--- config.mk ---
export PLATFORM = asap7
export DESIGN_NAME = fetch_ctrl
export DESIGN_NICKNAME = d
export VERILOG_FILES = /design/src/rtl/cpu8_pkg.sv /design/src/rtl/fetch_ctrl.sv
export SDC_FILE = /design/constraint.sdc
export NUM_CORES = 1
export LEC_CHECK = 0
export BUFFER_PORTS_ARGS = -buffer_cell BUFx2_ASAP7_75t_R
export CORE_AREA = 1 1 6.8 11.2
export CORNER = WC
export DETAILED_ROUTE_END_ITERATION = 16
export DIE_AREA = 0 0 7.8 12.2
export PLACE_DENSITY = 0.77
export SLEW_MARGIN = 25
export SYNTH_ARGS = -nofsm -noshare
export SYNTH_HDL_FRONTEND = slang
export SYNTH_SLANG_ARGS = --single-unit
--- constraint.sdc ---
# times in ps, capacitances in fF
create_clock -name clk -period 650 [get_ports clk]
set_clock_uncertainty 20 [all_clocks]
set_input_delay 65 -clock clk [delete_from_list [all_inputs] [get_ports clk]]
set_output_delay 65 -clock clk [all_outputs]
set_load 2 [all_outputs]
--- src/rtl/cpu8_pkg.sv ---
// cpu8_pkg: shared fetch FSM state type and default address/instruction widths.
package cpu8_pkg;

    localparam int ADDR_W = 8;
    localparam int DATA_W = 24;

    typedef enum logic [1:0] {
        IDLE,
        REQ,
        WAIT,
        HOLD
    } fetch_state_t;

endpackage

--- src/rtl/fetch_ctrl.sv ---
// fetch_ctrl: instruction fetch FSM (IDLE/REQ/WAIT/HOLD) driving a fixed-latency RAM.
// Optional FETCH_PERF_CNT_EN adds a saturating accepted-instruction counter fetch_cnt.
module fetch_ctrl #(
    parameter int ADDR_W   = cpu8_pkg::ADDR_W,
    parameter int DATA_W   = cpu8_pkg::DATA_W,
    parameter int RAM_LAT  = 1,
    parameter int RESET_PC = 0
) (
    input  logic              clk,
    input  logic              rst_n,
    input  logic              run,
    input  logic              jump_en,
    input  logic [ADDR_W-1:0] jump_addr,
    input  logic              instr_ready,
    output logic [ADDR_W-1:0] ram_addr,
    output logic              er,
    input  logic [DATA_W-1:0] data_out,
    output logic [DATA_W-1:0] instr,
    output logic              instr_valid,
    output logic [ADDR_W-1:0] pc,
    output logic              busy
`ifdef FETCH_PERF_CNT_EN
    ,
    output logic [15:0]       fetch_cnt
`endif
);
    import cpu8_pkg::fetch_state_t;
    import cpu8_pkg::IDLE;
    import cpu8_pkg::REQ;
    import cpu8_pkg::WAIT;
    import cpu8_pkg::HOLD;

    localparam logic [1:0] LAST = 2'(RAM_LAT - 1);

    fetch_state_t      state, state_d;
    logic [ADDR_W-1:0] pc_d;
    logic [DATA_W-1:0] instr_d;
    logic [1:0]        cnt, cnt_d;
    logic              accept;

    assign ram_addr    = pc;
    assign er          = state == REQ;
    assign instr_valid = state == HOLD;
    assign busy        = state != IDLE;

    always_ff @(posedge clk or negedge rst_n) begin
        if (!rst_n) begin
            state <= IDLE;
            pc    <= ADDR_W'(RESET_PC);
            instr <= '0;
            cnt   <= '0;
        end else begin
            state <= state_d;
            pc    <= pc_d;
            instr <= instr_d;
            cnt   <= cnt_d;
        end
    end

    // A jump overrides everything, including a same-cycle acceptance in HOLD.
    always_comb begin
        state_d = state;
        pc_d    = pc;
        instr_d = instr;
        cnt_d   = cnt;
        accept  = 1'b0;
        if (jump_en) begin
            pc_d    = jump_addr;
            state_d = (state == IDLE) ? IDLE : REQ;
        end else begin
            case (state)
                IDLE: state_d = run ? REQ : IDLE;
                REQ: begin
                    state_d = WAIT;
                    cnt_d   = '0;
                end
                WAIT: begin
                    cnt_d = cnt + 2'd1;
                    if (cnt == LAST) begin
                        instr_d = data_out;
                        state_d = HOLD;
                    end
                end
                HOLD: if (instr_ready) begin
                    accept  = 1'b1;
                    pc_d    = pc + ADDR_W'(1);
                    state_d = run ? REQ : IDLE;
                end
                default: state_d = IDLE;
            endcase
        end
    end

`ifdef FETCH_PERF_CNT_EN
    always_ff @(posedge clk or negedge rst_n) begin
        if (!rst_n)
            fetch_cnt <= '0;
        else if (accept && fetch_cnt != 16'hFFFF)
            fetch_cnt <= fetch_cnt + 16'd1;
    end
`endif

endmodule

--- asap7_excerpts/config.mk ---
# Excerpt of asap7/config.mk
# The design's config.mk overrides what is set with ?=.
export DONT_USE_CELLS          = *x1p*_ASAP7* *xp*_ASAP7*
export DONT_USE_CELLS          += SDF* ICG*
export MIN_ROUTING_LAYER       ?= M2
export MIN_CLK_ROUTING_LAYER   ?= M4
export MAX_ROUTING_LAYER       ?= M7
--- asap7_excerpts/tech.lef ---
# Excerpt of asap7/lef/asap7_tech_1x_201209.lef
LAYER M1
  TYPE ROUTING ;
  DIRECTION VERTICAL ;
  PITCH 0.036 ;
  WIDTH 0.018 ;
END M1
LAYER M2
  TYPE ROUTING ;
  DIRECTION HORIZONTAL ;
  WIDTH 0.018 ;
  PITCH 0.045 0.036 ;
END M2
LAYER M3
  TYPE ROUTING ;
  DIRECTION VERTICAL ;
  PITCH 0.036 ;
  WIDTH 0.018 ;
END M3
LAYER M4
  TYPE ROUTING ;
  DIRECTION HORIZONTAL ;
  PITCH 0.048 ;
  WIDTH 0.024 ;
END M4
LAYER M5
  TYPE ROUTING ;
  DIRECTION VERTICAL ;
  PITCH 0.048 ;
  WIDTH 0.024 ;
END M5
LAYER M6
  TYPE ROUTING ;
  DIRECTION HORIZONTAL ;
  PITCH 0.064 ;
  WIDTH 0.032 ;
END M6
LAYER M7
  TYPE ROUTING ;
  DIRECTION VERTICAL ;
  PITCH 0.064 ;
  WIDTH 0.032 ;
  TYPE ROUTING ;
  DIRECTION VERTICAL ;
END M7
# Excerpt of asap7/lef/asap7sc7p5t_28_R_1x_220121a.lef
SITE asap7sc7p5t
  CLASS CORE ;
  SIZE 0.054 BY 0.270 ;
END asap7sc7p5t
--- asap7_excerpts/setRC.tcl ---
# Excerpt of asap7/setRC.tcl
# kohm/um and fF/um, for estimates until the routed wires are extracted.
set_layer_rc -layer M2 -resistance 4.62311E-02 -capacitance 1.84542E-01
set_layer_rc -layer M3 -resistance 3.63251E-02 -capacitance 1.53955E-01
set_layer_rc -layer M4 -resistance 2.03083E-02 -capacitance 1.89434E-01
set_layer_rc -layer M5 -resistance 1.93005E-02 -capacitance 1.71593E-01
set_layer_rc -layer M6 -resistance 1.18619E-02 -capacitance 1.76146E-01
set_layer_rc -layer M7 -resistance 1.25311E-02 -capacitance 1.47030E-01
set_wire_rc -signal -resistance 3.23151E-02 -capacitance 1.73323E-01
set_wire_rc -clock -resistance 5.13971E-02 -capacitance 1.44549E-01
--- asap7_excerpts/cells.lib ---
/* Excerpt of the cell library that the flow read, with its values unchanged. Cells: for some kinds
   of gate, the type with the most instances after synthesis of run 1. It also covers part of the
   worst setup path after synthesis of run 1. Delay tables are given for some arcs of that path. The
   other tables are samples, cut to their first index points. All files have the units and
   conditions of the first. Everything else is left out. */
/* asap7/lib/NLDM/asap7sc7p5t_INVBUF_RVT_SS_nldm_220122.lib.gz */
library (asap7sc7p5t_INVBUF_RVT_SS_nldm_211120) {
  delay_model : table_lookup;
  capacitive_load_unit (1,ff);
  leakage_power_unit : "1pW";
  time_unit : "1ps";
  voltage_unit : "1V";
  input_threshold_pct_fall : 50;
  input_threshold_pct_rise : 50;
  nom_temperature : 100;
  nom_voltage : 0.63;
  output_threshold_pct_fall : 50;
  output_threshold_pct_rise : 50;
  slew_lower_threshold_pct_fall : 10;
  slew_lower_threshold_pct_rise : 10;
  slew_upper_threshold_pct_fall : 90;
  slew_upper_threshold_pct_rise : 90;
  operating_conditions (PVT_0P63V_100C) {
    process : 1;
    temperature : 100;
    voltage : 0.63;
  }
  lu_table_template (delay_template_7x7_x1) {
    variable_1 : input_net_transition;
    variable_2 : total_output_net_capacitance;
  }
  cell (BUFx2_ASAP7_75t_R) {
    area : 0.0729;
    leakage_power () {
      value : 1885.9;
    }
    pin (Y) {
      direction : output;
      function : "A";
    }
    pin (A) {
      direction : input;
      capacitance : 0.5065;
    }
  }
  cell (INVx1_ASAP7_75t_R) {
    area : 0.04374;
    leakage_power () {
      value : 707.158;
    }
    pin (Y) {
      direction : output;
      function : "!A";
    }
    pin (A) {
      direction : input;
      capacitance : 0.578766;
    }
  }
  cell (INVx4_ASAP7_75t_R) {
    area : 0.08748;
    pin (Y) {
      direction : output;
      function : "!A";
      timing () {
        related_pin : "A";
        timing_sense : negative_unate;
        timing_type : combinational;
        cell_rise (delay_template_7x7_x1) {
          index_1 ("5, 10, 20, 40, 80, 160, 320");
          index_2 ("2.88, 5.76, 11.52, 23.04, 46.08, 92.16, 184.32");
          values ( \
            "9.30112, 14.0842, 23.317, 41.8386, 78.8539, 152.86, 300.86", \
            "11.1185, 15.8046, 25.1258, 43.6477, 80.6309, 154.612, 302.613", \
            "14.5135, 19.4828, 28.7898, 47.4417, 84.4313, 158.437, 306.26", \
            "19.2144, 26.0585, 36.3191, 54.8211, 92.11, 166.13, 314.061", \
            "25.3503, 34.9555, 49.2317, 70.1159, 106.984, 180.638, 328.333", \
            "33.1468, 46.2314, 66.203, 95.5096, 137.691, 211.106, 358.591", \
            "42.8763, 61.0605, 88.4635, 128.598, 187.184, 272.361, 420.526" \
          );
        }
      }
    }
    pin (A) {
      direction : input;
      capacitance : 2.17094;
    }
  }
}
/* asap7/lib/NLDM/asap7sc7p5t_OA_RVT_SS_nldm_211120.lib.gz */
library (asap7sc7p5t_OA_RVT_SS_nldm_211120) {
  cell (OA21x2_ASAP7_75t_R) {
    area : 0.10206;
    leakage_power () {
      value : 2495.68;
    }
    pin (Y) {
      direction : output;
      function : "(A1 * B) + (A2 * B)";
    }
    pin (A1) {
      direction : input;
      capacitance : 0.513005;
    }
    pin (A2) {
      direction : input;
      capacitance : 0.542924;
    }
    pin (B) {
      direction : input;
      capacitance : 0.531608;
    }
  }
}
/* asap7/lib/NLDM/asap7sc7p5t_SEQ_RVT_SS_nldm_220123.lib */
library (asap7sc7p5t_SEQ_RVT_SS_nldm_220123) {
  lu_table_template (delay_template_7x7) {
    variable_1 : input_net_transition;
    variable_2 : total_output_net_capacitance;
  }
  power_lut_template (passive_power_template_7x1) {
    variable_1 : input_transition_time;
  }
  cell (DFFASRHQNx1_ASAP7_75t_R) {
    area : 0.37908;
    leakage_power () {
      value : 4004.39;
    }
    pin (QN) {
      direction : output;
      function : "IQN";
      timing () {
        related_pin : "CLK";
        timing_sense : non_unate;
        timing_type : rising_edge;
        cell_fall (delay_template_7x7) {
          index_1 ("5, 10, 20, 40, 80, 160, 320");
          index_2 ("0.72, 1.44, 2.88, 5.76, 11.52, 23.04, 46.08");
          values ( \
            "80.3453, 89.6984, 103.894, 124.444, 157.11, 215.258, 327.35", \
            "82.1774, 91.5516, 105.75, 126.286, 158.988, 217.08, 329.112", \
            "85.879, 95.2297, 109.433, 129.978, 162.66, 220.817, 332.963", \
            "92.7843, 102.134, 116.347, 136.878, 169.595, 227.733, 339.94", \
            "103.8, 113.186, 127.4, 147.952, 180.674, 238.76, 350.848", \
            "119.48, 128.851, 143.06, 163.615, 196.357, 254.443, 366.515", \
            "141.763, 151.05, 165.217, 185.76, 218.484, 276.574, 388.898" \
          );
        }
      }
    }
    pin (CLK) {
      direction : input;
      capacitance : 0.433982;
      internal_power () {
        when : "(!D * !RESETN * !SETN * !QN)";
        rise_power (passive_power_template_7x1) {
          index_1 ("5, 10");
          values ( \
            "0.212268, 0.210696" \
          );
        }
      }
    }
    pin (D) {
      direction : input;
      capacitance : 0.527811;
    }
    pin (RESETN) {
      direction : input;
      capacitance : 0.704025;
    }
    pin (SETN) {
      direction : input;
      capacitance : 1.02641;
    }
    ff (IQN,IQNN) {
      clear : "!SETN";
      clocked_on : "CLK";
      next_state : "!D";
      preset : "!RESETN";
    }
  }
}
/* asap7/lib/NLDM/asap7sc7p5t_SIMPLE_RVT_SS_nldm_211120.lib.gz */
library (asap7sc7p5t_SIMPLE_RVT_SS_nldm_211120) {
  lu_table_template (delay_template_7x7_x1) {
    variable_1 : input_net_transition;
    variable_2 : total_output_net_capacitance;
  }
  cell (NAND2x1_ASAP7_75t_R) {
    area : 0.08748;
    leakage_power () {
      value : 1019.9;
    }
    pin (Y) {
      direction : output;
      function : "(!A) + (!B)";
    }
    pin (A) {
      direction : input;
      capacitance : 0.924899;
    }
    pin (B) {
      direction : input;
      capacitance : 0.924444;
    }
  }
  cell (OR4x1_ASAP7_75t_R) {
    area : 0.10206;
    pin (Y) {
      direction : output;
      function : "(A) + (B) + (C) + (D)";
      timing () {
        related_pin : "D";
        timing_sense : positive_unate;
        timing_type : combinational;
        cell_fall (delay_template_7x7_x1) {
          index_1 ("5, 10, 20, 40, 80, 160, 320");
          index_2 ("0.72, 1.44, 2.88, 5.76, 11.52, 23.04, 46.08");
          values ( \
            "56.8821, 63.1783, 73.3117, 90.016, 119.582, 175.923, 287.422", \
            "57.9101, 64.2198, 74.318, 91.0416, 120.609, 176.954, 288.462", \
            "59.705, 66.0229, 76.118, 92.8381, 122.403, 178.752, 290.258", \
            "62.8918, 69.2171, 79.3043, 96.0238, 125.631, 181.93, 293.455", \
            "68.3739, 74.7798, 84.9038, 101.72, 131.353, 187.615, 299.114", \
            "75.2236, 81.9544, 92.5313, 109.861, 140.027, 196.596, 308.073", \
            "85.4376, 92.6479, 103.887, 121.816, 152.666, 209.758, 321.758" \
          );
        }
      }
    }
    pin (A) {
      direction : input;
      capacitance : 0.553988;
    }
    pin (B) {
      direction : input;
      capacitance : 0.50988;
    }
    pin (C) {
      direction : input;
      capacitance : 0.505853;
    }
    pin (D) {
      direction : input;
      capacitance : 0.524946;
    }
  }
}
**Word-level counts from Yosys, hierarchy flattened**

Cells that the tools add are included.
Widths: inputs -> output; s select.

- Flip-flop bits (word level): 36
- Input port bits: 37
- Logic and storage cells: 32

- Add/sub/neg operators: 2
- Eq/ne operators: 5
- Muxes and demuxes: 10
- Bitwise gates (word level): 1
- Reductions and logical operators: 10

Operators with widths:

| operator | count |
|---|---|
| $mux 8 | 3 |
| $add 8x1->8 const B | 1 |
| $pmux 2 s4 | 1 |
| $reduce_bool 2->1 | 4 |
| $mux 2 | 3 |
| $ne 3x3->1 const B | 2 |
| $reduce_and 2->1 | 3 |
| $eq 2x2->1 const B | 2 |
| $logic_not 2->1 | 2 |
| $pmux 2 s2 | 1 |
| $reduce_and 3->1 | 1 |
| $add 2x1->2 const B | 1 |
| $eq 2x1->1 const B | 1 |
| $mux 1 | 2 |
| $not 1->1 | 1 |

**Depth between registers and ports, before layout**

Gate-level depths: netlist of run 1.

- Depth after elaboration: 4
- Depth in mapped cells: 6
- Mapped depth without buffers: 5

**Worst setup path before layout of run 1**

Ideal clock, no wire load.

- Path type: register to register
- From: register state[1]
- To: register pc[1]
- Setup time: 10.9 ps
- Arrival: 352.8 ps
- Slack: 266.2 ps
- Stages on the path, launching flop included: 7
- Cell sequence: DFFASRHQNx1 > OR2x6 > INVx4 > NAND2x1 > OR4x1 > OA211x2 > BUFx3

- Longest elaborated chain between the ends: 3

RTL lines:

| what | line | RTL |
|---|---|---|
| start, declared | fetch_ctrl.sv:35 | `fetch_state_t state, state_d;` |
| start signal, assigned | fetch_ctrl.sv:53 | `state <= state_d;` |
| $eq 2x2->1 | n/a |  |
| net instr_valid | fetch_ctrl.sv:19 | `output logic instr_valid,` |
| $reduce_bool 2->1 (no line) | n/a |  |
| $reduce_and 2->1 (no line) | n/a |  |
| end signal, assigned | fetch_ctrl.sv:49 | `pc <= ADDR_W'(RESET_PC);` |
| end signal, assigned | fetch_ctrl.sv:54 | `pc <= pc_d;` |
| end, declared | fetch_ctrl.sv:20 | `output logic [ADDR_W-1:0] pc,` |

The timed path passes the listed nets, and every way through them passes these cells.
A chain may end at the register's enable or synchronous reset.

**Worst setup path in the final report of run 1**

- From: register state[0]
- To: register instr[11]

- Longest elaborated chain between the ends: 2

RTL lines:

| what | line | RTL |
|---|---|---|
| $eq 2x2->1 | fetch_ctrl.sv:71 | `case (state)` |
| $reduce_and 3->1 (no line) | n/a |  |
| end signal, assigned | fetch_ctrl.sv:55 | `instr <= instr_d;` |
| end, declared | fetch_ctrl.sv:18 | `output logic [DATA_W-1:0] instr,` |

Every way passes these cells.

**Use of the excerpt's cells after synthesis of run 1**

Cells by type:

| library cell | count | area of all instances (µm²) |
|---|---|---|
| INVx1 | 37 | 1.618 |
| DFFASRHQNx1 | 36 | 13.647 |
| OA21x2 | 27 | 2.756 |
| NAND2x1 | 27 | 2.362 |
| BUFx2 | 12 | 0.875 |
| OR4x1 | 5 | 0.510 |
| INVx4 | 1 | 0.087 |
| other types (17) | 47 | 5.001 |
| all cells | 192 | 26.856 |

**Worst setup path after synthesis of run 1, arc by arc**

Ideal clock, no wire load.

- Path type: register to register
- Clock arrival at the launching flip-flop: 0.0 ps

Arc by arc:

| library cell | pins | edge in and out | input transition (ps) | output load (fF) | arc delay (ps) |
|---|---|---|---|---|---|
| DFFASRHQNx1 | CLK to QN | rise to fall | 0.0 | 4.98 | 117.1 |
| OR2x6 | B to Y | fall to fall | 79.8 | 4.11 | 58.6 |
| INVx4 | A to Y | fall to rise | 22.0 | 3.98 | 16.9 |
| NAND2x1 | B to Y | rise to fall | 20.1 | 1.80 | 18.9 |
| OR4x1 | D to Y | fall to fall | 23.0 | 0.37 | 57.1 |
| OA211x2 | C to Y | fall to fall | 19.3 | 0.59 | 56.3 |
| BUFx3 | A to Y | fall to fall | 20.1 | 0.52 | 28.0 |

- Arrival: 352.8 ps
- Required time: 619.1 ps
- Slack: 266.2 ps

==> results of run 1 <==
==> flip-flops by register name, summed over array words and instances (netlist names) <==
signal / count
instr: 24
cnt: 2
pc: 8
state: 2
==> per-layer routing <==
metal | vias to the layer above | track usage [%] | part of all wire [%] | routed length (µm)
M1 | 830 | - | - | -
M5 | 0 | 2.595 | 5.1 | 29
M7 | - | 0 | 0 | 0
M3 | 113 | 15.87 | 50 | 286
M6 | 0 | 0 | 0 | 0
M4 | 36 | 4.422 | 13 | 72
M2 | 1088 | 14.95 | 32 | 184
==> metrics by stage <==
step / cells / util, % / hold slack [ps] / setup WS [ps] / power [mW]
after global placement: 365 / 61.50 / 82.16 / 222.4 / 0.2173
after CTS: 404 / 67.44 / 2.825 / 205.9 / 0.2568
after floorplan: 227 / - / 16.75 / 266.2 / 0.1854
after detailed placement: 367 / 62.21 / 46.84 / 213.8 / 0.2199
final: 406 / 67.70 / 5.934 / 202.8 / 0.2558
after global routing: 406 / 67.70 / 0.5123 / 190.4 / 0.2665
==> worst max path at each step <==
| stage | start | endpoint | slack, ps | depth (start not counted) |
|---|---|---|---|---|
| global route | state[0] | instr[15] | 190 | 5 |
| CTS | state[0] | instr[11] | 206 | 5 |
| detailed placement | state[0] | instr[11] | 214 | 5 |
| finish | state[0] | instr[11] | 203 | 5 |
| floorplan | state[1] | pc[1] | 266 | 6 |
| global placement | state[0] | instr[2] | 222 | 5 |
==> power breakdown <==
group	internal, mW	switching, mW
Combinational	0.0646	0.0542
Clock	0.0171	0.0177
Sequential	0.0834	0.0185
==> layout by cell type (no fill, tap or decap), drive strengths merged, types with 4 or more instances in the layout <==
cell type  count
DFFASRHQN     36
XNOR2          5
TIEHI         36
AO21          10
OR4            6
AND2           9
OAI21          4
INV           40
BUF          120
NAND2         27
OA21          27
==> critical path, cell delays in order, from the launching register on <==
cell         delay (ps)
DFFASRHQNx1         129
INVx2                36
OR4x1                58
BUFx3                94
NAND2x1              41
OA21x2               39
==> final cells by class <==
| type | count | area, µm² |
|---|---|---|
| Clock buffer | 7 | 0.7727 |
| Clock inverter | 1 | 0.1021 |
| Fill cell | 287 | 18.47 |
| Inverter | 39 | 1.764 |
| Multi-Input combinational cell | 100 | 10.18 |
| Sequential cell | 36 | 13.65 |
| Tap cell | 74 | 2.158 |
| Tie cell | 36 | 1.575 |
| Timing Repair Buffer | 113 | 8.515 |
==> cells by family after synthesis <==
logic type / count (synthesis) / synth area share, %
DFF: 36 / 50.81
other: 1 / 0.1629
buffers and inverters: 55 / 11.13
xor gates and xnor gates: 5 / 3.094
and+or+nand+nor: 50 / 17.21
AOI/OAI and AO/OA: 45 / 17.59
==> metrics, run 1 <==
status=finished clean; worst path required time=682 ps; LEAKAGE=353.7 nW; Avg Vias per Cell=5.091; Rows=37; Synth warnings=1; Slew HR=35.15%; Max VDD drop=3.430 mV; Die Ht=12.20 µm; area fraction of the dominant cell type after synthesis=50.81%; CP Capture Type=flop; CTS tree=done; Min-Delay Path Depth=3; most frequent cell after synthesis=INVx1; wire per inst=1.409 µm; Post-Syn Instances=192; Syn Std Cell Area=26.86 µm²; WHS Endpoint=state[1]; largest net degree at the start of global routing=49; first-pass iteration count of the detailed router=2; worst reg2reg setup slack=203 ps; post-synthesis sequential area ratio=50.81%; #FFs+latches synth=36; worst slew pin tran=207.5 ps; P&R area growth vs syn=44.14%; Starting DRT DRC Count=17; ys flop type=DFFASRHQNx1; CTS H-tree lvls=2; worst skew pair latency=78 ps; setup_tns=0 ps; Syn Area/Cell=0.1399 µm²; GPL Wtd Cong=0.5032; RSZ-0062 raised after global routing=no; clock tree buffer depth=2; dominant cell type by area after synthesis=DFFASRHQNx1; Tot GR Track Use=7.691%; Max-Cap Viols=0; DRC=0; diode count=0; final setup violation count=0; number of global-route vias before repair=2,152; Hold Vio Cnt, Final=0; first-pass GRT wire length=949 µm; Post-Route WL=572 µm; cts hold-fix bufs=29; Yosys cell types=24; buffer count from post-CTS setup fixing=0; CP Launch Type=flop; share of layout cells above drive strength 1=50.00%; Die Footprint=95.16 µm²; # nets final=368; ANT nets after route=0; top cells by count, synth=INVx1 (37), DFFASRHQNx1 (36), NAND2x1 (27), OA21x2 (27), BUFx2 (12); synth top area cells=DFFASRHQNx1 (51%), OA21x2 (10%), NAND2x1 (8.8%); CTS clk-pin slew, worst paths=50 ps; Reg-to-Reg Start=state[0]; post-DP HPWL=421.6 µm; worst r2r dst=instr[11]; Reg2Reg Depth=5; Min-Delay Startpoint=instr_ready; final cycle utilization of the critical path=68.80%; Root Driver=BUFx2; Initial Utilization=46.97%; FFs w/ async S/R, synth=100.0%; post-CTS resize count=0; Crit Path Max Fanout=48; # port buffers=79; WP data arrival=479 ps; total clock sinks=36; crit path time final=447.2 ps; Pwr Density=6608 mW/mm²; Placeable Area=57.18 µm²; fin. max-slew vios=0; Hold Crit Class=in2reg; Die W=7.800 µm; type of the worst setup path=reg2reg; gr ovfl total=0; placed cell area=35.58 µm²; final instance area=38.71 µm²; vias after detailed routing=2,067; CTS buffer count=5; io pins=80; Fmax=2236 MHz
Power figures use the tool's default switching activity.
==> run 2, diff against run 1 <==
Settings changed: ABC_AREA set to 1, CORE_AREA 1 1 6.8 11.2 to 1 1 7.2 11.9, DIE_AREA 0 0 7.8 12.2 to 0 0 8.2 12.9, PLACE_DENSITY 0.77 to 0.75.
Clock period 650 ps to 390 ps, I/O delays scaled along.
==> run 2 against run 1 <==
  * Hold slack lost 1.1 ps
  * Largest cell class unchanged
  * Non-clock buffer count grew 46
  * Global-route usage grew 0.17 points
  * Register-to-register slack lost 190 ps
  * Critical endpoint is now state[0]
  * Critical path type unchanged
==> metrics, run 2 <==
Pwr Density=10,660 mW/mm² (+61%); CTS buffer count=5 (unchanged); dominant cell type by area after synthesis=DFFASRHQNx1; Reg-to-Reg Start=state[0]; RSZ-0062 raised after global routing=no; buffer count from post-CTS setup fixing=0 (unchanged); crit-path cells=INVx1, NOR2x1, BUFx3, OA21x2, OA21x2, OAI21x1, BUFx2; ANT nets after route=0 (unchanged); worst reg2reg setup slack=11 ps (-192 ps); Die Footprint=105.8 µm² (+11%); DRC=0 (unchanged); FFs w/ async S/R, synth=100.0% (unchanged); biggest regs=instr: 24 flops, pc: 8 flops; area fraction of the dominant cell type after synthesis=46.68% (-4.1 points); LEAKAGE=424.0 nW (+20%); worst slew pin tran=97.07 ps (-110.4 ps); Syn Std Cell Area=29.23 µm² (+8.9%); first-pass iteration count of the detailed router=2 (unchanged); Post-Route WL=640 µm (+12%); Yosys cell types=24 (unchanged); grt M4 use=3.922% (-0.50 points); GPL Wtd Cong=0.5327 (+5.9%); worst skew pair latency=79 ps (about the same); Crit Path Max Fanout=4 (-92%); Crit path depth=7 (+2); diode count=0 (unchanged); M2 Usage GRT=13.74% (-1.2 points); Fmax=2638 MHz (+18%); clock tree buffer depth=2 (unchanged); max reg flops=24 (unchanged); share of layout cells above drive strength 1=50.75% (+0.75 points); critical path's largest stage delay=116 ps (-13 ps); Placeable Area=66.48 µm² (+16%); Tot GR Track Use=7.856% (+0.17 points); Top Usage Layer GRT=M3; P&R area growth vs syn=51.42%; Initial Utilization=43.97% (-3.0 points); post-DP HPWL=458.9 µm (+8.8%); setup_tns=0 ps (unchanged); CTS tree=done; Max-Cap Viols=0 (unchanged); M3 Usage GRT=17.01% (+1.1 points); crit path time final=379.1 ps (-68.11 ps); # nets final=437 (+19%); Max VDD drop=2.876 mV (-16%); #FFs+latches synth=36 (unchanged); delay-heaviest family, CP=flip-flops; worst path buffer plus inverter count=3 (+1); io pins=80 (unchanged); final setup violation count=0 (unchanged); Die W=8.200 µm (+5.1%); worst path required time=425 ps (-258 ps); post-synthesis sequential area ratio=46.68% (-4.1 points); number of global-route vias before repair=2,407 (+12%); Rows=40 (+8.1%); top cells by count, synth=INVx1 (40), DFFASRHQNx1 (36), NOR2x1 (31); most common cell after layout, fill and taps aside=BUFx2; largest net degree at the start of global routing=17 (-65%); Hold Vio Cnt, Final=0 (unchanged); Synth warnings=1 (unchanged); Slew HR=69.67% (+35 points); fin. max-slew vios=0 (unchanged); first-pass GRT wire length=1061 µm (+12%); Post-Syn Instances=215 (+12%); Die Ht=12.90 µm (+5.7%); Min-Delay Startpoint=jump_addr[1]; wire per inst=1.333 µm (-5.4%); CP Launch Type=flop; synth top area cells=DFFASRHQNx1 (47%), NOR2x1 (9.3%), OAI21x1 (7.2%); largest register by flop count=instr; CP Capture Point=state[0]; CTS H-tree lvls=2 (unchanged); WP data arrival=414 ps (-66 ps); Reg2Reg Depth=7 (+2); critical path's slowest cell=DFFASRHQNx1; total clock sinks=36 (unchanged); CP Capture Type=flop; worst r2r dst=state[0]; CTS clk-pin slew, worst paths=31 ps (-19 ps); vias after detailed routing=2,418 (+17%); Critical path origin=state[0]; Root Driver=BUFx4; Hold Crit Class=in2reg; Avg Vias per Cell=5.038 (-1.1%); status=finished clean; gr ovfl total=0 (unchanged); type of the worst setup path=reg2reg; crit-path most repeated cell=OA21x2; cell count after placement=404 (+10%); # fillers=368 (+28%); final cycle utilization of the critical path=97.20% (+28 points); Post-Layout Cell Count=480 (+18%); most frequent cells in the layout=BUFx2 (152), INVx1 (40), DFFASRHQNx1 (36), TIEHIx1 (36), NOR2x1 (31); Syn Area/Cell=0.1360 µm² (-2.8%); most frequent cell after synthesis=INVx1; # port buffers=79 (unchanged); Starting DRT DRC Count=62 (+45); ys flop type=DFFASRHQNx1
==> run 2: cell count changes in the layout (fill, tap and decap cells not counted), sizes merged, moves of 4 or more <==
cell,delta
OA21,-21
NOR2,+32
OAI21,+14
NAND2,-10
AO21,+18
OR4,-5
AOI21,+4
XNOR2,-5
BUF,+46
==> run 2: area by class of cell <==
type | count | area (µm²) | share of cell area [%]
well taps | 80 | 2.333 | 5.270
tie cells | 36 | 1.575 | 3.557
inverters | 42 | 1.895 | 4.282
clock buffers | 7 | 0.7873 | 1.779
flip-flops and latches | 36 | 13.65 | 30.83
repair buffers | 159 | 12.06 | 27.24
multi-input cells | 120 | 11.97 | 27.04
==> run 2: layer usage <==
metal	wire length [µm]	share of wire, %	up-vias
M7	0	0	-
M1	-	-	985
M6	0	0	0
M4	67	10	41
M3	327	51	121
M2	204	32	1271
M5	40	6.3	0
==> run 2: where the power goes <==
part | total (mW) | internal, mW | switching [mW]
Combinational | 0.242 | 0.126 | 0.116
Clock | 0.0555 | 0.0284 | 0.0271
Sequential | 0.174 | 0.139 | 0.0346
Total | 0.472 | 0.293 | 0.178
==> run 2: worst min-delay path, cell delays in order <==
cell	delay [ps]
BUFx2	23
OA21x2	34
OA21x2	34
==> run 2: how the worst min path moves through the flow <==
stage / cells after the start / slack (ps) / end
2_1_floorplan: 0 / -9 / cnt[0]
3_3_place_gp: 2 / 55 / instr[11]
3_5_place_dp: 1 / 28 / instr[2]
4_1_cts: 3 / 2 / pc[1]
5_1_grt: 3 / 1 / pc[1]
6_report: 3 / 5 / pc[1]
==> run 2: kinds of logic after synthesis <==
| kind of cell | count (synthesis) | synth area share (%) |
|---|---|---|
| AO/OA/AOI/OAI | 58 | 21.25 |
| buffers and inverters | 58 | 12.57 |
| flip-flops | 36 | 46.68 |
| other | 1 | 0.1496 |
| AND/OR/NAND/NOR | 62 | 19.35 |
==> run 2: timing repair <==
action / 4_1_cts / 5_1_grt
hold buffers: 69 / 0
setup endpoints to repair: 0 / 1
endpoints found under the hold margin: 52 / 0
gates resized for setup: 0 / 1
==> run 2: per-stage QoR <==
stage	area, µm²	utilization [%]	total power [mW]	setup WS, ps	hold slack (ps)
final	44.26	66.58	0.4719	10.92	4.844
after global routing	44.26	66.58	0.4914	0.4758	1.108
after CTS	44.25	66.56	0.4723	6.066	2.363
after detailed placement	38.43	57.81	0.4064	18.34	28.03
after global placement	38.08	57.28	0.4033	21.94	55.30
after floorplan	30.87	-	0.3423	5.426	-9.248
==> run 3, diff against run 2 <==
Settings changed: CTS_CLUSTER_DIAMETER set to 8.
Clock period 390 ps to 308 ps, I/O delays scaled along.
==> run 3 against run 2 <==
  * The flow now finishes with violations (setup timing)
  * Hold slack improved by 1.9 ps
  * Cell area increased by 15%
  * Via count increased by 12%
  * Sequential cell count unchanged
  * Worst setup slack got worse by 62 ps
  * Clock power increased by 31%
  * Register-to-register slack got worse by 62 ps
  * Combinational power increased by 76%
  * Power increased by 51%
  * Clock-buffer cell count unchanged
  * Die area unchanged
  * Sequential power increased by 22%
  * Largest power group unchanged
==> metrics, run 3 (same netlist as run 2, synthesis figures left out) <==
most common cell after layout, fill and taps aside=BUFx2; CP Capture Type=flop; share of layout cells above drive strength 1=60.53% (+9.8 points); Hold Vio Cnt, Final=0 (unchanged); largest register by flop count=instr; fin. max-slew vios=0 (unchanged); LEAKAGE=574.4 nW (+35%); Die W=8.200 µm (unchanged); post-DP HPWL=477.1 µm (+4.0%); Slew HR=60.68% (-9.0 points); type of the worst setup path=reg2reg; # nets final=487 (+11%); Pwr Density=13,950 mW/mm² (+31%); wire length on M4=71 µm (+6.0%); setup ws final=-51.42 ps (-62.33 ps); CP Launch Type=flop; clock tree buffer depth=2 (unchanged); Pwr Total=710.9 µW (+51%); diode count=0 (unchanged); Post-Route WL=774 µm (+21%); Max VDD drop=4.530 mV (+58%); io pins=80 (unchanged); first-pass GRT wire length=1242 µm (+17%); final setup violation count=48 (+48); WP data arrival=392 ps (-22 ps); P&R area growth vs syn=74.31%; Initial Utilization=43.97% (unchanged); M3 WL=427 µm (+31%); GPL Wtd Cong=0.5297 (-0.56%); ANT nets after route=0 (unchanged); CTS H-tree lvls=2 (unchanged); CTS clk-pin slew, worst paths=33 ps (+2 ps); CTS tree=done; worst slew pin tran=125.8 ps (+28.75 ps); DRC=0 (unchanged); CTS buffer count=5 (unchanged); RSZ-0062 raised after global routing=yes; Placeable Area=66.48 µm² (unchanged); total clock sinks=36 (unchanged); largest net degree at the start of global routing=20 (+3); crit path time final=359.4 ps (-19.67 ps); failing checks=setup timing; Root Driver=BUFx4; gr ovfl total=0 (unchanged); final cycle utilization of the critical path=116.7% (+19 points); worst hold margin=6.700 ps (+1.856 ps); M2 Wirelength=228 µm (+12%); Avg Vias per Cell=5.092 (+1.1%); Hold Crit Class=in2reg; Fmax=2782 MHz (+5.5%); most frequent cells in the layout=BUFx2 (162), DFFASRHQNx1 (36), TIEHIx1 (36), INVx1 (29); Crit Path Max Fanout=7 (+3); first-pass iteration count of the detailed router=3 (+1); number of global-route vias before repair=2,788 (+16%); Die Footprint=105.8 µm² (unchanged); Starting DRT DRC Count=13 (-79%); status=complete, but fails checks; Max-Cap Viols=0 (unchanged); # port buffers=79 (unchanged); biggest regs=instr: 24 flops, pc: 8 flops; wire per inst=1.458 µm (+9.3%); worst skew pair latency=80 ps (about the same); Die Ht=12.90 µm (unchanged); vias after detailed routing=2,704 (+12%); max reg flops=24 (unchanged); worst path required time=341 ps (-84 ps); Tot GR Track Use=9.219% (+1.4 points); Rows=40 (unchanged)
==> run 3: cell types whose count changed in the layout (fill, tap and decap cells not counted), sizes merged <==
cell  change
BUF      +50
INV       +1
==> run 3: path summary, 6_finish.rpt <==
kind | startpoint | to | cells after the start | slack (ps)
worst max-delay path | state[0] | instr[3] | 7 | -51
worst min-delay path | jump_addr[0] | pc[0] | 5 | 7
worst max register to register | state[0] | instr[3] | 7 | -51
worst min register to register | instr[14] | instr[14] | 2 | 93
max in group asynchronous | rst_n | instr[0] | 5 | 180
min in group asynchronous | rst_n | instr[4] | 5 | 22
==> run 3: cell type report <==
class,instances,area [µm²]
clock buffer,7,0.7873
clock inverter,1,0.07290
fill,315,15.53
inverter,42,2.158
multi-input combinational,120,12.50
sequential,36,13.65
tap,80,2.333
tie,36,1.575
timing repair buffer,209,17.89
==> run 3: layer usage <==
layer  share of wire (%)  GRT usage (%)  up-vias
M2                    29          16.36     1411
M5                   6.1          4.575        0
M4                   9.2          2.706       47
M1                     -              -     1086
M3                    55          21.22      160
M6                     0              0        0
M7                     0              0        -
==> run 3: repair_timing <==
item / 4_1_cts / 5_1_grt
pin swaps: 5 / 7
resized for setup: 74 / 17
gates cloned: 2 / 0
hold buffers: 71 / 0
endpoints found under the hold margin: 52 / 0
endpoints found under the setup margin: 55 / 56
setup buffers: 20 / 6
==> run 3: metrics by stage <==
stage | utilization (%) | setup TNS (ps) | cell area [µm²] | setup slack, ps | cells
CTS | 75.24 | -1551 | 50.02 | -44.26 | 526
finish | 76.64 | -1610 | 50.96 | -51.42 | 531
global placement | 60.29 | -698.4 | 40.08 | -27.54 | 426
global route | 76.64 | -2076 | 50.96 | -60.26 | 531
detailed placement | 60.29 | -813.6 | 40.08 | -32.83 | 426
floorplan | - | -2102 | 31.04 | -68.44 | 250
==> run 3: report_power, final <==
part / leakage (nW) / switching [mW] / internal, mW / total (mW)
sequential: 85.4 / 0.0362 / 0.176 / 0.213
clock: 14.5 / 0.0358 / 0.0370 / 0.0729
combinational: 474 / 0.187 / 0.237 / 0.425
total: 574 / 0.260 / 0.451 / 0.711
==> run 3: worst max-delay path, cell delays in order (launching register included) <==
cell and delay [ps]:
DFFASRHQNx1 100, BUFx3 39, INVx3 14, NOR2x2 18, AND3x4 52, BUFx12f 38, NOR2x1 18, AO21x2 27
